### src/rtl/fwd_pkg.sv
// Shared types and constants for the forwarding / hazard unit.
package fwd_pkg;

   localparam int FWD_REG_W     = 4;
   // Entry tags are stored at this width and zero-extended; REG_W must not exceed it.
   localparam int FWD_REG_W_MAX = 8;
   localparam int FWD_SEL_RF    = 0;

   typedef logic [FWD_REG_W_MAX-1:0] fwd_tag_t;

   typedef struct packed {
      logic     valid;
      fwd_tag_t rd;
      logic     we;
      logic     is_load;
      logic     is_store;
      fwd_tag_t src1;
   } fwd_entry_t;

   localparam fwd_entry_t FWD_BUBBLE = '0;

endpackage

### src/rtl/fwd_src_match.sv
// Priority match of one EX source against the older pipeline stages; youngest producer wins.
module fwd_src_match
   import fwd_pkg::*;
#(
   parameter int DEPTH      = 3,
   parameter int LOAD_STAGE = 2,
   parameter int SEL_W      = 2
) (
   input  logic [DEPTH-1:1]            valid,
   input  logic [DEPTH-1:1]            we,
   input  logic [DEPTH-1:1]            is_load,
   input  logic [DEPTH-1:1][FWD_REG_W_MAX-1:0] rd,
   input  fwd_tag_t                    src,
   input  logic                        src_used,
   output logic [SEL_W-1:0]            sel
);

   localparam int unsigned DEPTH_U = DEPTH;
   localparam int unsigned LS_U    = LOAD_STAGE;

   logic found;

   always_comb begin
      sel   = SEL_W'(FWD_SEL_RF);
      found = 1'b0;
      for (int unsigned k = 1; k < DEPTH_U; k++) begin
         if (!found && valid[k] && we[k] && rd[k] != '0 && rd[k] == src && src_used &&
             (!is_load[k] || k >= LS_U)) begin
            sel   = SEL_W'(k);
            found = 1'b1;
         end
      end
   end

endmodule

### src/rtl/fwd_hazard_unit.sv
// Forwarding selects, load-use stall and MEM-to-MEM store forwarding from an in-flight tag pipeline.
// Optional statistics counters are built when FWD_HAZARD_STATS_EN is defined.
module fwd_hazard_unit
   import fwd_pkg::*;
#(
   parameter  int REG_W      = FWD_REG_W,
   parameter  int NUM_SRC    = 2,
   parameter  int DEPTH      = 3,
   parameter  int LOAD_STAGE = 2,
   localparam int SEL_W      = $clog2(DEPTH)
) (
   input  logic                     clk,
   input  logic                     rst,
   input  logic                     id_valid,
   input  logic [NUM_SRC*REG_W-1:0] id_src,
   input  logic [NUM_SRC-1:0]       id_src_used,
   input  logic [REG_W-1:0]         id_rd,
   input  logic                     id_rd_we,
   input  logic                     id_is_load,
   input  logic                     id_is_store,
   input  logic                     ext_stall,
   input  logic                     flush,
   output logic [NUM_SRC*SEL_W-1:0] fwd_sel,
   output logic                     load_use_stall,
`ifdef FWD_HAZARD_STATS_EN
   output logic [15:0]              stat_stall_cnt,
   output logic [15:0]              stat_fwd_cnt,
`endif
   output logic                     mem_fwd
);

   localparam int unsigned DEPTH_U = DEPTH;
   localparam int unsigned NSRC_U  = NUM_SRC;
   localparam int unsigned LS_U    = LOAD_STAGE;
   localparam logic [NUM_SRC-1:0] DATA_SRC_ONLY = NUM_SRC'(2);

   fwd_entry_t                entry [DEPTH];
   fwd_tag_t [NUM_SRC-1:0]    ex_src;
   logic [NUM_SRC-1:0]        ex_src_used;
   fwd_tag_t [NUM_SRC-1:0]    id_tag;
   logic [NUM_SRC-1:0]        hit;
   logic                      admit;

   logic [DEPTH-1:1]                    stg_valid;
   logic [DEPTH-1:1]                    stg_we;
   logic [DEPTH-1:1]                    stg_load;
   logic [DEPTH-1:1][FWD_REG_W_MAX-1:0] stg_rd;

   always_comb begin
      id_tag = '0;
      for (int unsigned i = 0; i < NSRC_U; i++)
         id_tag[i] = fwd_tag_t'(id_src[i*REG_W +: REG_W]);
   end

   // The store exemption only applies when the data register alone hits the
   // load one stage short of availability; mem_fwd then supplies the data.
   always_comb begin
      load_use_stall = 1'b0;
      hit            = '0;
      for (int unsigned j = 0; j < DEPTH_U; j++) begin
         for (int unsigned i = 0; i < NSRC_U; i++)
            hit[i] = id_valid && id_src_used[i] && id_tag[i] != '0 &&
                     entry[j].valid && entry[j].is_load && id_tag[i] == entry[j].rd;
         if (j + 1 < LS_U && hit != '0 &&
             !(id_is_store && hit == DATA_SRC_ONLY && j + 1 == LS_U - 1))
            load_use_stall = 1'b1;
      end
   end

   assign mem_fwd = entry[1].valid && entry[1].is_store && entry[2].valid && entry[2].is_load &&
                    entry[2].rd == entry[1].src1 && entry[1].src1 != '0;

   assign admit = id_valid && !flush && !load_use_stall;

   always_ff @(posedge clk) begin
      if (rst) begin
         for (int unsigned k = 0; k < DEPTH_U; k++)
            entry[k] <= FWD_BUBBLE;
         ex_src      <= '0;
         ex_src_used <= '0;
      end else if (!ext_stall) begin
         for (int unsigned k = 1; k < DEPTH_U; k++)
            entry[k] <= entry[k-1];
         if (admit) begin
            entry[0]    <= '{valid: 1'b1, rd: fwd_tag_t'(id_rd), we: id_rd_we,
                             is_load: id_is_load, is_store: id_is_store, src1: id_tag[1]};
            ex_src      <= id_tag;
            ex_src_used <= id_src_used;
         end else begin
            entry[0]    <= FWD_BUBBLE;
            ex_src      <= '0;
            ex_src_used <= '0;
         end
      end
   end

   always_comb begin
      stg_valid = '0;
      stg_we    = '0;
      stg_load  = '0;
      stg_rd    = '0;
      for (int unsigned k = 1; k < DEPTH_U; k++) begin
         stg_valid[k] = entry[k].valid;
         stg_we[k]    = entry[k].we;
         stg_load[k]  = entry[k].is_load;
         stg_rd[k]    = entry[k].rd;
      end
   end

   for (genvar i = 0; i < NUM_SRC; i++) begin : g_src
      fwd_src_match #(
         .DEPTH      (DEPTH),
         .LOAD_STAGE (LOAD_STAGE),
         .SEL_W      (SEL_W)
      ) u_match (
         .valid    (stg_valid),
         .we       (stg_we),
         .is_load  (stg_load),
         .rd       (stg_rd),
         .src      (ex_src[i]),
         .src_used (ex_src_used[i]),
         .sel      (fwd_sel[i*SEL_W +: SEL_W])
      );
   end

`ifdef FWD_HAZARD_STATS_EN
   always_ff @(posedge clk) begin
      if (rst) begin
         stat_stall_cnt <= '0;
         stat_fwd_cnt   <= '0;
      end else if (!ext_stall) begin
         if (load_use_stall && stat_stall_cnt != '1)
            stat_stall_cnt <= stat_stall_cnt + 16'd1;
         if ((fwd_sel != '0 || mem_fwd) && stat_fwd_cnt != '1)
            stat_fwd_cnt <= stat_fwd_cnt + 16'd1;
      end
   end
`endif

endmodule

### config.mk
export PLATFORM = asap7
export DESIGN_NAME = fwd_hazard_unit
export DESIGN_NICKNAME = d
export VERILOG_FILES = /design/src/rtl/fwd_pkg.sv /design/src/rtl/fwd_src_match.sv /design/src/rtl/fwd_hazard_unit.sv
export SDC_FILE = /design/constraint.sdc
export NUM_CORES = 1
export LEC_CHECK = 0
export BUFFER_PORTS_ARGS = -buffer_cell BUFx3_ASAP7_75t_R
export CORE_ASPECT_RATIO = 0.6
export CORE_MARGIN = 1
export CORE_UTILIZATION = 60
export CORNER = BC
export DETAILED_ROUTE_END_ITERATION = 16
export MAX_ROUTING_LAYER = M5
export PLACE_DENSITY = 0.89
export SLEW_MARGIN = 5
export SYNTH_ARGS = -nofsm -noshare
export SYNTH_HDL_FRONTEND = slang
export SYNTH_SLANG_ARGS = --single-unit
export TNS_END_PERCENT = 10
### constraint.sdc
# times in ps, capacitances in fF
create_clock -name clk -period 270 [get_ports clk]
set_input_delay 27 -clock clk [delete_from_list [all_inputs] [get_ports clk]]
set_output_delay 27 -clock clk [all_outputs]
set_load 2 [all_outputs]
### asap7_excerpts/config.mk
# Some lines of asap7/config.mk
# A value set with ?= is a default, which the design's own settings replace.
export DONT_USE_CELLS          = *x1p*_ASAP7* *xp*_ASAP7*
export DONT_USE_CELLS          += SDF* ICG*
export MIN_ROUTING_LAYER       ?= M2
export MIN_CLK_ROUTING_LAYER   ?= M4
export MAX_ROUTING_LAYER       ?= M7
### asap7_excerpts/tech.lef
# Some lines of asap7/lef/asap7_tech_1x_201209.lef
LAYER M2
  TYPE ROUTING ;
  DIRECTION HORIZONTAL ;
  WIDTH 0.018 ;
  PITCH 0.045 0.036 ;
END M2
LAYER M3
  TYPE ROUTING ;
  DIRECTION VERTICAL ;
  PITCH 0.036 ;
  WIDTH 0.018 ;
END M3
LAYER M4
  TYPE ROUTING ;
  DIRECTION HORIZONTAL ;
  PITCH 0.048 ;
  WIDTH 0.024 ;
END M4
LAYER M5
  TYPE ROUTING ;
  DIRECTION VERTICAL ;
  PITCH 0.048 ;
  WIDTH 0.024 ;
END M5
LAYER M6
  TYPE ROUTING ;
  DIRECTION HORIZONTAL ;
  PITCH 0.064 ;
  WIDTH 0.032 ;
END M6
LAYER M7
  TYPE ROUTING ;
  DIRECTION VERTICAL ;
  PITCH 0.064 ;
  WIDTH 0.032 ;
  TYPE ROUTING ;
  DIRECTION VERTICAL ;
END M7
# Some lines of asap7/lef/asap7sc7p5t_28_R_1x_220121a.lef
SITE asap7sc7p5t
  CLASS CORE ;
  SIZE 0.054 BY 0.270 ;
END asap7sc7p5t
### asap7_excerpts/setRC.tcl
# Some lines of asap7/setRC.tcl
# kohm/um and fF/um, for estimates until the routed wires are extracted.
set_layer_rc -layer M2 -resistance 4.62311E-02 -capacitance 1.84542E-01
set_layer_rc -layer M3 -resistance 3.63251E-02 -capacitance 1.53955E-01
set_layer_rc -layer M4 -resistance 2.03083E-02 -capacitance 1.89434E-01
set_layer_rc -layer M5 -resistance 1.93005E-02 -capacitance 1.71593E-01
set_layer_rc -layer M6 -resistance 1.18619E-02 -capacitance 1.76146E-01
set_layer_rc -layer M7 -resistance 1.25311E-02 -capacitance 1.47030E-01
set_wire_rc -signal -resistance 3.23151E-02 -capacitance 1.73323E-01
set_wire_rc -clock -resistance 5.13971E-02 -capacitance 1.44549E-01
### asap7_excerpts/cells.lib
/* Excerpt of the cell library that the flow read, with its values unchanged. Cells: for some kinds
   of gate, the type with the most total area after synthesis of run 1. Some cells of the worst
   setup path after layout of run 1 are included. Some of that path's arcs have their delay table,
   with only the index points near the path's slews and loads. All files have the units and
   conditions of the first. Other cells, attributes and tables are omitted. */
/* asap7/lib/NLDM/asap7sc7p5t_AO_RVT_FF_nldm_211120.lib.gz */
library (asap7sc7p5t_AO_RVT_FF_nldm_211120) {
  delay_model : table_lookup;
  capacitive_load_unit (1,ff);
  leakage_power_unit : "1pW";
  time_unit : "1ps";
  voltage_unit : "1V";
  input_threshold_pct_fall : 50;
  input_threshold_pct_rise : 50;
  nom_temperature : 0;
  nom_voltage : 0.77;
  output_threshold_pct_fall : 50;
  output_threshold_pct_rise : 50;
  slew_lower_threshold_pct_fall : 10;
  slew_lower_threshold_pct_rise : 10;
  slew_upper_threshold_pct_fall : 90;
  slew_upper_threshold_pct_rise : 90;
  operating_conditions (PVT_0P77V_0C) {
    process : 1;
    temperature : 0;
    voltage : 0.77;
  }
  cell (AO32x1_ASAP7_75t_R) {
    area : 0.11664;
    leakage_power () {
      value : 81.0493;
    }
    pin (Y) {
      direction : output;
      function : "(A1 * A2 * A3) + (B1 * B2)";
      max_capacitance : 46.08;
    }
    pin (A1) {
      direction : input;
      capacitance : 0.555933;
    }
    pin (A2) {
      direction : input;
      capacitance : 0.469737;
    }
    pin (A3) {
      direction : input;
      capacitance : 0.517448;
    }
    pin (B1) {
      direction : input;
      capacitance : 0.485909;
    }
    pin (B2) {
      direction : input;
      capacitance : 0.443089;
    }
  }
}
/* asap7/lib/NLDM/asap7sc7p5t_INVBUF_RVT_FF_nldm_220122.lib.gz */
library (asap7sc7p5t_INVBUF_RVT_FF_nldm_211120) {
  lu_table_template (delay_template_7x7_x1) {
    variable_1 : input_net_transition;
    variable_2 : total_output_net_capacitance;
  }
  cell (BUFx3_ASAP7_75t_R) {
    area : 0.08748;
    pin (Y) {
      direction : output;
      function : "A";
      max_capacitance : 92.16;
      timing () {
        related_pin : "A";
        timing_sense : positive_unate;
        timing_type : combinational;
        cell_rise (delay_template_7x7_x1) {
          index_1 ("5, 10, 20");
          index_2 ("1.44, 2.88");
          values ( \
            "11.5991, 13.2707", \
            "13.1278, 14.7776", \
            "15.8255, 17.495" \
          );
        }
      }
    }
    pin (A) {
      direction : input;
      capacitance : 0.693513;
    }
  }
}
/* asap7/lib/NLDM/asap7sc7p5t_OA_RVT_FF_nldm_211120.lib.gz */
library (asap7sc7p5t_OA_RVT_FF_nldm_211120) {
  cell (OA211x2_ASAP7_75t_R) {
    area : 0.11664;
    leakage_power () {
      value : 109.87;
    }
    pin (Y) {
      direction : output;
      function : "(A1 * B * C) + (A2 * B * C)";
      max_capacitance : 92.16;
    }
    pin (A1) {
      direction : input;
      capacitance : 0.541166;
    }
    pin (A2) {
      direction : input;
      capacitance : 0.570419;
    }
    pin (B) {
      direction : input;
      capacitance : 0.437017;
    }
    pin (C) {
      direction : input;
      capacitance : 0.447261;
    }
  }
}
/* asap7/lib/NLDM/asap7sc7p5t_SIMPLE_RVT_FF_nldm_211120.lib.gz */
library (asap7sc7p5t_SIMPLE_RVT_FF_nldm_250407) {
  lu_table_template (delay_template_7x7) {
    variable_1 : input_net_transition;
    variable_2 : total_output_net_capacitance;
  }
  cell (AND4x1_ASAP7_75t_R) {
    area : 0.10206;
    pin (Y) {
      direction : output;
      function : "(A * B * C * D)";
      max_capacitance : 46.08;
      timing () {
        related_pin : "D";
        timing_sense : positive_unate;
        timing_type : combinational;
        cell_rise (delay_template_7x7) {
          index_1 ("5, 10");
          index_2 ("0.72, 1.44");
          values ( \
            "21.5407, 24.4278", \
            "22.1376, 25.022" \
          );
        }
      }
    }
    pin (A) {
      direction : input;
      capacitance : 0.65759;
    }
    pin (B) {
      direction : input;
      capacitance : 0.613859;
    }
    pin (C) {
      direction : input;
      capacitance : 0.612111;
    }
    pin (D) {
      direction : input;
      capacitance : 0.630056;
    }
  }
  cell (AND4x2_ASAP7_75t_R) {
    area : 0.11664;
    pin (Y) {
      direction : output;
      function : "(A * B * C * D)";
      max_capacitance : 92.16;
      timing () {
        related_pin : "D";
        timing_sense : positive_unate;
        timing_type : combinational;
        cell_rise (delay_template_7x7) {
          index_1 ("5, 10");
          index_2 ("2.88, 5.76");
          values ( \
            "29.5639, 34.8911", \
            "30.1883, 35.5136" \
          );
        }
      }
    }
    pin (A) {
      direction : input;
      capacitance : 0.656848;
    }
    pin (B) {
      direction : input;
      capacitance : 0.613642;
    }
    pin (C) {
      direction : input;
      capacitance : 0.611367;
    }
    pin (D) {
      direction : input;
      capacitance : 0.629098;
    }
  }
  cell (OR2x4_ASAP7_75t_R) {
    area : 0.11664;
    pin (Y) {
      direction : output;
      function : "(A) + (B)";
      max_capacitance : 184.32;
      timing () {
        related_pin : "A";
        timing_sense : positive_unate;
        timing_type : combinational;
        cell_rise (delay_template_7x7) {
          index_1 ("10, 20, 40");
          index_2 ("2.88, 5.76, 11.52");
          values ( \
            "20.8381, 23.5294, 28.0635", \
            "24.0162, 26.7048, 31.2384", \
            "29.5056, 32.258, 36.7979" \
          );
        }
      }
    }
    pin (A) {
      direction : input;
      capacitance : 0.573016;
    }
    pin (B) {
      direction : input;
      capacitance : 0.571923;
    }
  }
  cell (XOR2x2_ASAP7_75t_R) {
    area : 0.16038;
    cell_leakage_power : 157.72;
    leakage_power () {
      value : 157.72;
    }
    pin (Y) {
      direction : output;
      function : "(A * !B) + (!A * B)";
      max_capacitance : 92.16;
      timing () {
        related_pin : "A";
        timing_sense : non_unate;
        timing_type : combinational;
        cell_rise (delay_template_7x7) {
          index_1 ("20, 40");
          index_2 ("1.44, 2.88");
          values ( \
            "27.5547, 30.1879", \
            "31.3886, 34.001" \
          );
        }
      }
    }
    pin (A) {
      direction : input;
      capacitance : 0.995826;
    }
    pin (B) {
      direction : input;
      capacitance : 1.08174;
    }
  }
}
/* asap7/lib/NLDM/asap7sc7p5t_SEQ_RVT_FF_nldm_220123.lib */
library (asap7sc7p5t_SEQ_RVT_FF_nldm_220123) {
  lu_table_template (delay_template_7x7) {
    variable_1 : input_net_transition;
    variable_2 : total_output_net_capacitance;
  }
  cell (DFFHQNx1_ASAP7_75t_R) {
    area : 0.2916;
    leakage_power () {
      value : 150.698;
    }
    pin (QN) {
      direction : output;
      function : "IQN";
      max_capacitance : 46.08;
      timing () {
        related_pin : "CLK";
        timing_sense : non_unate;
        timing_type : rising_edge;
        cell_rise (delay_template_7x7) {
          index_1 ("20, 40, 80");
          index_2 ("1.44, 2.88, 5.76");
          values ( \
            "41.225, 46.6707, 55.7888", \
            "44.9369, 50.3807, 59.4977", \
            "49.7606, 55.2055, 64.3239" \
          );
        }
      }
    }
    pin (CLK) {
      direction : input;
      capacitance : 0.52201;
    }
    pin (D) {
      direction : input;
      capacitance : 0.62135;
    }
    ff (IQN,IQNN) {
      clocked_on : "CLK";
      next_state : "!D";
    }
  }
}
The excerpt's cells in the synthesized netlist of run 1:

Cells by type
* DFFHQNx1: number 41, total area 11.956 µm²
* AO32x1: number 21, total area 2.449 µm²
* XOR2x2: number 15, total area 2.406 µm²
* OA211x2: number 20, total area 2.333 µm²
* AND4x1: number 8, total area 0.816 µm²
* AND4x2: number 2, total area 0.233 µm²
* OR2x4: number 2, total area 0.233 µm²
* other types (16): number 99, total area 8.106 µm²
* all cells: number 208, total area 28.533 µm²

Worst setup path after layout of run 1, arc by arc:

Extracted parasitics: loads include the wires, and delays are computed at the effective capacitance, not at the whole load.

* kind: register to output
* launch clock arrival: 39.4 ps

Arcs
* DFFHQNx1: timing arc CLK->QN, edge in and out rise->rise, input wire delay 0.0 ps, input slew 27.4 ps, fanout 4, load capacitance 3.94 fF, arc delay 51.3 ps, arrival at the output 90.7 ps
* XOR2x2: timing arc A->Y, edge in and out rise->rise, input wire delay 0.2 ps, input slew 32.7 ps, fanout 1, load capacitance 0.69 fF, arc delay 28.6 ps, arrival at the output 119.5 ps
* AND4x1: timing arc D->Y, edge in and out rise->rise, input wire delay 0.0 ps, input slew 7.0 ps, fanout 1, load capacitance 0.68 fF, arc delay 21.6 ps, arrival at the output 141.1 ps
* AND4x2: timing arc D->Y, edge in and out rise->rise, input wire delay 0.0 ps, input slew 9.9 ps, fanout 2, load capacitance 3.64 fF, arc delay 31.5 ps, arrival at the output 172.6 ps
* OR2x4: timing arc A->Y, edge in and out rise->rise, input wire delay 0.2 ps, input slew 19.1 ps, fanout 1, load capacitance 1.09 fF, arc delay 22.0 ps, arrival at the output 194.9 ps
* BUFx3: timing arc A->Y, edge in and out rise->rise, input wire delay 0.1 ps, input slew 7.4 ps, fanout 1, load capacitance 2.17 fF, arc delay 13.1 ps, arrival at the output 208.1 ps

* arrival time: 208.3 ps
* data required time: 243.0 ps
* setup slack: 34.7 ps

==> impl_metrics.csv, run 1 <==
group,metric,value,unit
run_status,outcome,"finished clean",
final_layout,nets,268,
yosys,avgSynthCellArea,0.137,µm²
yosys,synth_comb_area_leader,"compound AO/OA/AOI/OAI gates",
critical_path,reg2reg_slack,74,ps
floorplanning,dieArea,80.0,µm²
timing,slew_headroom,46.8,%
critical_path,critPathMaxFanout,4,
critical_path,crit_end,"load_use_stall",
power,p_sw,113,µW
yosys,yosysMostFrequentCell,"DFFHQNx1",
critical_path,reg2reg_depth,5,
critical_path,reg2reg_to,"ex_src_used[1]",
cts,cts_setup_buffers,0,
global_route,grt_pass1_vias,1821,
floorplanning,start_util,62.8,%
yosys,yosys.area_share.simple,16.8,%
cts,root_buffer,"BUFx2",
yosys,yosys-top-cells-count,"DFFHQNx1 (41), INVx1 (37), AO32x1 (21)",
timing,period_share,87.2,%
yosys,synth_compound_area_share,18.9,%
timing,hold_viol_final,0,
yosys,syn_inst,208,
global_route,grt_pass1_wl,857,µm
critical_path,cp.required,243,ps
drt,wl,532,µm
floorplanning,rows,19,
yosys,ys_seq_area_share,41.9,%
timing,fin_ws,34.7,ps
timing,fmax,4250,MHz
floorplanning,io_pins,28,
yosys,synth_cell_types,23,
drt,ant_nets,0,
critical_path,crit_start,"entry[0][13]",
timing,fin_setup_tns,0,ps
cts,clk_path_buf_depth,2,
hold_path,hold_path.class,"in -> reg",
cts,cts_hold_buffers,13,
power,p_sw_share,25.9,%
yosys,syn_area,28.5,µm²
power,p_int,322,µW
power,vdd_drop_max,0.00447,V
cts,clkLatencyLatePin,39,ps
final_layout,multi_input_area,13.9,µm²
yosys,synth_nets,230,
yosys,synthXorXnorAreaFrac,12.9,%
timing,grt_setup_unrepaired,"no",
yosys,synth.area.top_cells,"DFFHQNx1 (42%), AO32x1 (8.6%), XOR2x2 (8.4%)",
global_route,grt_start_max_net_pins,61,
cts,cts_buffers,5,
critical_path,worstSetupPathType,"reg -> out",
timing,drv_slew,0,
power,combPwrFrac,16.2,%
placement,place.gp.congestion,0.607,
final_layout,fillers,217,
cts,clk_pin_slew_worst_paths,27,ps
cts,cts_sinks,41,
placement,io_buffers,27,
final_layout,ff_latch_area,12.0,µm²
yosys,synthArstFlopShare,0,%
power,finalPower,435,µW
drt,drt_first_pass_iters,4,
timing,setup_violations,0,
timing,worstMarginPinSlew,170,ps
final_layout,layout-area-overhead-vs-synth,14.9,%
timing,fin_skew,3.74,ps
cts,h-tree-depth,2,
critical_path,worstReg2RegStart,"entry[0][13]",
yosys,synth-main-ff-cell,"DFFHQNx1",
timing,post-route-min-period,235,ps
yosys,synth_fa_ha_area_share,0,%
placement,post-place-ws,74.9,ps
drt,drc,0,
drt,viasPerCell,6.97,
drt,wl_per_cell,1.87,µm
final_layout,drive_gt1_share,42.1,%
global_route,gr-total-overflow,0,
final_layout,fin_util,72.2,%
power,p_seq_share,57.3,%
run,drv_cap,0,
critical_path,worst_ep_arrival_time,208,ps
power,clkPwrFrac,26.5,%
placement,hpwl,374,µm
yosys,yosys_warnings,1,
power,p_per_area,13300,nW/µm²
final_layout,antenna_cells,0,
floorplanning,core,45.4,µm²
floorplanning,die_x,10.9,µm
cts,cts_tree,"built",
drt,drt-initial-drc-count,59,
critical_path,end_kind,"output pin",
yosys,synth_top_cell_area_share,41.9,%
critical_path,startpoint_type,"flop",
cts,cts_resized,0,
floorplanning,die_h,7.34,µm
yosys,synth.largest_area_cell,"DFFHQNx1",
yosys,synth-seq-cells,41,
power,p_leak,20.7,nW
global_route,track_usage,11.3,%
drt,vias,1986,
## worst max-delay path, cell delays in order (launching register included)
cell      delay (ps)
DFFHQNx1          51
XOR2x2            29
AND4x1            22
AND4x2            31
OR2x4             22
BUFx3             13
## power groups by stage
stage	clock (mW)	combinational [mW]	sequential [mW]
detailed placement	0	0.0643	0.258
finish	0.115	0.0704	0.249
CTS	0.117	0.0687	0.249
global placement	0	0.0636	0.258
floorplan	0	0.0517	0.256
global route	0.124	0.0729	0.250
## layer usage
layer	wire (µm)	up-vias	part of all wire, %	global-route usage, %
M2	224	1033	42	20.2
M5	11	0	2.1	2.78
M1	-	802	-	-
M4	66	16	12	4.16
M6	0	0	0	-
M7	0	-	0	-
M3	229	135	43	15.2
## worst min path at each step
stage / from / end / slack [ps] / cells after the start
floorplan: id_src[4] / entry[0][0] / 30 / 1
global placement: id_is_load / entry[0][9] / 41 / 2
detailed placement: id_rd[1] / entry[0][12] / 41 / 2
CTS: id_src[7] / ex_src[11] / 0.1 / 2
global route: id_src[4] / entry[0][0] / 0.1 / 2
finish: id_src[4] / entry[0][0] / 3 / 2
## logic make-up (layout without fill, tap and decap cells)
group / after synthesis / in the layout
buf+inv: 50 / 89
compound gates: 47 / 47
flops: 41 / 41
simple gates: 47 / 47
xor+xnor: 23 / 23
## per-stage QoR
stage | instance area, µm² | std cells | hold WS [ps]
final | 32.8 | 285 | 2.77
after global routing | 32.8 | 285 | 0.136
after CTS | 32.6 | 282 | 0.107
after detailed placement | 31.0 | 261 | 40.9
after global placement | 31.0 | 261 | 40.7
after floorplan | 28.5 | 208 | 29.6
## sequential cells by signal, summed over array words and instances (netlist names)
name / cells
ex_src: 8
ex_src_used: 2
entry: 31
## cell usage in the layout, fill, tap and decap left out, drive strengths merged
master	count
BUF	51
DFFHQN	41
INV	38
AO32	21
NAND2	20
OA211	20
XOR2	15
AND4	10
XNOR2	8
OR4	6
AO21	3
AND3	3
OR2	3
OR5	2
OA21	2
NOR3	2
AOI22	1
OR3	1
## layout make-up
cell class / count / area share, %
flip-flops and latches: 41 / 36.5
well taps: 38 / 3.38
multi-input cells: 117 / 42.3
repair buffers: 44 / 11.0
clock inverters: 1 / 0.222
clock buffers: 7 / 1.69
inverters: 37 / 4.94
(Power assumes the default switching activity.)
==> run 2: changes to the inputs <==
Settings changed: RECOVER_POWER from default to 50.
==> run 2 against run 1 <==
Hold slack got worse by 0.094 ps; clock power about the same; via count decreased by 0.70%; sequential cell count unchanged; first-iteration DRC count increased by 5.1%; largest cell class unchanged; highest routed layer unchanged.
==> impl_metrics.csv, run 2 (same netlist as run 1, synthesis figures left out) <==
group,metric,value,unit
critical_path,path_buf_inv,1,
final_layout,nets,268,
drt,wl_m3,224,µm
final_layout,largest_register_ffs,31,
power,vdd_drop_max,0.00447,V
placement,post-place-ws,74.9,ps
cts,clk_pin_slew_worst_paths,27,ps
run_status,outcome,"finished clean",
drt,drt_first_pass_iters,4,
power,p_sw,113,µW
drt,wl_per_cell,1.84,µm
placement,place.gp.congestion,0.607,
cts,cts_sinks,41,
drt,drt-initial-drc-count,62,
power,p_leak,20.7,nW
timing,slew_headroom,47.9,%
final_layout,top_register,"entry",
drt,viasPerCell,6.92,
timing,fin_setup_tns,0,ps
final_layout,layout-area-overhead-vs-synth,14.4,%
hold_path,hold_path.class,"in -> reg",
timing,post-route-min-period,231,ps
timing,whs,2.68,ps
power,p_int,322,µW
timing,grt_setup_unrepaired,"no",
cts,cts_tree,"built",
global_route,gr-total-overflow,0,
critical_path,critical_path.top_delay_family,"simple AND/OR/NAND/NOR gates",
drt,wl,525,µm
final_layout,antenna_cells,0,
final_layout,layout_common_cells,"DFFHQNx1 (41), INVx1 (37), BUFx3 (27)",
drt,drc,0,
placement,placed_area,31.0,µm²
final_layout,reg_top3,"entry (31), ex_src (8), ex_src_used (2)",
placement,io_buffers,27,
cts,cts_buffers,5,
floorplanning,io_pins,28,
floorplanning,dieArea,80.0,µm²
floorplanning,rows,19,
power,p_seq_share,57.3,%
critical_path,startpoint_type,"flop",
global_route,track_usage,11.3,%
cts,h-tree-depth,2,
critical_path,crit_slowest_cell,"DFFHQNx1",
global_route,grt_pass1_wl,857,µm
critical_path,worst_ep_arrival_time,204,ps
power,clkPwrFrac,26.6,%
drt,ant_nets,0,
timing,drv_slew,0,
critical_path,end_kind,"output pin",
timing,period_share,85.6,%
global_route,grt_pass1_vias,1821,
floorplanning,die_h,7.34,µm
power,p_sw_share,25.9,%
critical_path,worstSetupPathType,"reg -> out",
power,finalPower,435,µW
power,p_per_area,13300,nW/µm²
drt,vias,1972,
power,combPwrFrac,16.1,%
floorplanning,core,45.4,µm²
timing,setup_violations,0,
timing,fin_skew,3.68,ps
critical_path,critPathMaxFanout,4,
cts,cts_setup_buffers,0,
run,drv_cap,0,
timing,fin_ws,38.9,ps
drt,wl_m4,73,µm
placement,hpwl,374,µm
timing,worstMarginPinSlew,167,ps
timing,fmax,4330,MHz
cts,clkLatencyLatePin,39,ps
drt,wl_m2,215,µm
final_layout,final_common_cell,"DFFHQNx1",
timing,hold_viol_final,0,
final_layout,drive_gt1_share,41.7,%
critical_path,path_cells,"XOR2x2 > AND4x1 > AND4x2 > OR2x4 > BUFx3",
global_route,grt_start_max_net_pins,61,
critical_path,cp.required,243,ps
critical_path,cpPeakStageDelay,51,ps
floorplanning,die_x,10.9,µm
cts,clk_path_buf_depth,2,
cts,cts_resized,0,
cts,root_buffer,"BUFx2",
floorplanning,start_util,62.8,%
final_layout,fin_area,32.6,µm²
[run 2: cell types whose count changed in the layout (fill, tap and decap cells not counted)]
cell,change
NOR3x2,-1
BUFx2,+1
BUFx3,-1
NOR3x1,+1
[run 2: worst paths after layout]
| check | startpoint | to | slack [ps] | cells after the start |
|---|---|---|---|---|
| setup / recovery | entry[0][13] | load_use_stall | 39 | 5 |
| hold reg to reg | entry[0][3] | entry[0][3] | 47 | 2 |
| hold / removal | id_src[4] | entry[0][0] | 3 | 2 |
| setup reg to reg | entry[0][13] | ex_src[1] | 57 | 5 |
[run 2: metrics by stage]
stage          std cells  utilization (%)
6_report             285             71.9
5_1_grt              285             71.9
4_1_cts              282             71.7
3_5_place_dp         261             68.2
3_3_place_gp         261             68.2
2_1_floorplan        208                -
[run 2: metal layers]
metal / part of all wire [%] / GRT usage [%] / vias to the layer above
M6: 0 / - / 0
M4: 14 / 4.16 / 16
M7: 0 / - / -
M2: 41 / 20.2 / 1007
M1: - / - / 803
M5: 2.1 / 2.78 / 0
M3: 43 / 15.2 / 146
[run 2: area by class of cell]
cell class | instances | area [µm²]
clock buffer | 7 | 0.554
clock inverter | 1 | 0.0729
fill | 220 | 12.8
inverter | 37 | 1.62
multi-input combinational | 117 | 13.7
sequential | 41 | 12.0
tap | 38 | 1.11
timing repair buffer | 44 | 3.60
[run 2: what timing repair did]
item	4_1_cts	5_1_grt
endpoints found under the setup margin	0	0
hold buffers	13	3
hold endpoints to repair	13	5
[run 2: power by group through the flow]
stage               combinational, mW  sequential, mW  clock [mW]
floorplan                      0.0517           0.256           0
global placement               0.0636           0.258           0
detailed placement             0.0643           0.258           0
CTS                            0.0687           0.249       0.117
global route                   0.0727           0.250       0.124
finish                         0.0700           0.249       0.116
==> run 3: changes to the inputs <==
Settings changed: ABC_AREA from default to 1, BUFFER_PORTS_ARGS -buffer_cell BUFx3_ASAP7_75t_R to -buffer_cell BUFx2_ASAP7_75t_R, CORE_MARGIN 1 to 0.75, PLACE_DENSITY 0.89 to 0.88.
==> run 3 against run 2 <==
Clock-buffer cell count fell by 1; critical endpoint is now fwd_sel[1]; maximum frequency rose by 1.3%; power increased by 4.8%; die area fell by 0.47%; highest routed layer unchanged.
==> impl_metrics.csv, run 3 <==
group,metric,value,unit
drt,ant_nets,0,
cts,clk_path_buf_depth,2,
cts,cts_resized,0,
floorplanning,rows,20,
yosys,ys_seq_area_share,36.5,%
yosys,synth_top_cell_area_share,36.5,%
power,vdd_drop_max,0.00548,V
yosys,syn_inst,252,
cts,cts_setup_buffers,0,
yosys,synth-seq-cells,41,
floorplanning,io_pins,28,
cts,cts_sinks,41,
global_route,grt_start_max_net_pins,24,
yosys,synth.area.top_cells,"DFFHQNx1 (37%), OAI21x1 (8.6%), AO22x1 (8.0%)",
yosys,synth.largest_area_cell,"DFFHQNx1",
yosys,synth-main-ff-cell,"DFFHQNx1",
yosys,yosys-top-cells-count,"INVx1 (53), DFFHQNx1 (41), NAND2x1 (30)",
floorplanning,die_x,11.0,µm
global_route,gr-total-overflow,0,
critical_path,cp.required,243,ps
final_layout,final_common_cell,"INVx1",
drt,drt_first_pass_iters,2,
critical_path,worstReg2RegStart,"entry[0][11]",
floorplanning,core,51.3,µm²
floorplanning,dieArea,79.7,µm²
placement,place.gp.congestion,0.611,
timing,slew_headroom,42.6,%
timing,period_share,84.5,%
placement,io_buffers,27,
cts,clkLatencyLatePin,42,ps
timing,fin_ws,41.9,ps
final_layout,drive_gt1_share,29.9,%
yosys,avgSynthCellArea,0.130,µm²
drt,vias,2130,
critical_path,worst_ep_arrival_time,201,ps
timing,fin_skew,4.32,ps
global_route,grt_pass1_wl,939,µm
timing,worstMarginPinSlew,184,ps
final_layout,top_register,"entry",
drt,viasPerCell,6.38,
run_status,outcome,"finished clean",
cts,clk_pin_slew_worst_paths,31,ps
final_layout,layout-area-overhead-vs-synth,12.2,%
timing,post-route-min-period,228,ps
cts,h-tree-depth,2,
final_layout,largest_register_ffs,31,
timing,whs,2.04,ps
power,finalPower,455,µW
critical_path,crit_start,"entry[0][34]",
timing,setup_violations,0,
final_layout,antenna_cells,0,
yosys,syn_area,32.7,µm²
timing,fin_setup_tns,0,ps
drt,wl,567,µm
critical_path,end_kind,"output pin",
critical_path,worstSetupPathType,"reg -> out",
timing,grt_setup_unrepaired,"no",
drt,drt-initial-drc-count,16,
yosys,yosys_warnings,1,
drt,wl_m2,264,µm
run,drv_cap,0,
yosys,synth_cell_types,34,
drt,wl_per_cell,1.70,µm
power,p_per_area,12400,nW/µm²
drt,wl_m3,242,µm
hold_path,hold_path.class,"in -> reg",
final_layout,fin_util,71.5,%
power,p_leak,22.0,nW
global_route,grt_pass1_vias,2034,
critical_path,startpoint_type,"flop",
drt,wl_m4,50,µm
placement,post-place-ws,87.9,ps
placement,hpwl,442,µm
yosys,yosysMostFrequentCell,"INVx1",
floorplanning,die_h,7.22,µm
cts,cts_buffers,5,
timing,drv_slew,0,
cts,root_buffer,"BUFx2",
critical_path,critPathMaxFanout,5,
timing,hold_viol_final,0,
final_layout,nets,315,
cts,cts_tree,"built",
final_layout,reg_top3,"entry (31), ex_src (8), ex_src_used (2)",
hold_path,min_from,"id_src[0]",
yosys,synth_nets,274,
final_layout,layout_common_cells,"INVx1 (53), BUFx2 (46), DFFHQNx1 (41)",
drt,drc,0,
floorplanning,start_util,63.8,%
timing,fmax,4380,MHz
global_route,track_usage,12.3,%
yosys,synthArstFlopShare,0,%
-- run 3: kinds of logic after synthesis --
logic type,synth area share (%)
simple gates,24.1
compound gates,21.3
flops,36.5
xor+xnor,7.40
buf+inv,10.7
-- run 3: layout make-up --
| type | instances | area (µm²) |
|---|---|---|
| clock buffers | 6 | 0.802 |
| well taps | 40 | 1.17 |
| fillers | 258 | 14.6 |
| repair buffers | 41 | 2.99 |
| multi-input cells | 146 | 17.0 |
| inverters | 58 | 2.62 |
| clock inverters | 2 | 0.175 |
| flip-flops and latches | 41 | 12.0 |
-- run 3: worst max-delay path: stages (launching register included) --
cell and delay, ps:
DFFHQNx1 52, INVx1 19, OR4x1 28, AND3x2 16, NAND2x1 10, NOR2x1 11, NOR2x1 8, BUFx2 15
-- run 3: layer usage --
layer | GRT usage (%) | vias up | part of all wire, %
M1 | - | 886 | -
M2 | 23.2 | 1122 | 47
M3 | 17.2 | 104 | 43
M4 | 3.78 | 18 | 8.8
M5 | 1.84 | 0 | 1.8
M6 | - | 0 | 0
M7 | - | - | 0
-- run 3: stage by stage --
step,std cells,area (µm²)
final,334,36.7
after global routing,334,36.7
after CTS,332,36.8
after detailed placement,313,35.1
after global placement,313,35.1
after floorplan,252,32.7
-- run 3: path summary, 6_finish.rpt --
check                         to  slack, ps  cells after the start
hold / removal         ex_src[0]          2                      3
setup reg to reg  ex_src_used[1]         50                      5
hold reg to reg     entry[0][19]         43                      1
setup / recovery      fwd_sel[1]         42                      7
-- run 3: power breakdown --
group | switching (mW) | internal (mW) | leakage, nW
Sequential | 0.00432 | 0.233 | 6.75
Combinational | 0.0282 | 0.0227 | 14.5
Clock | 0.0866 | 0.0802 | 0.805
Total | 0.119 | 0.336 | 22.0
-- run 3: timing repair --
action	4_1_cts	5_1_grt
hold endpoints to repair	11	2
endpoints found under the setup margin	0	0
hold buffers	11	2
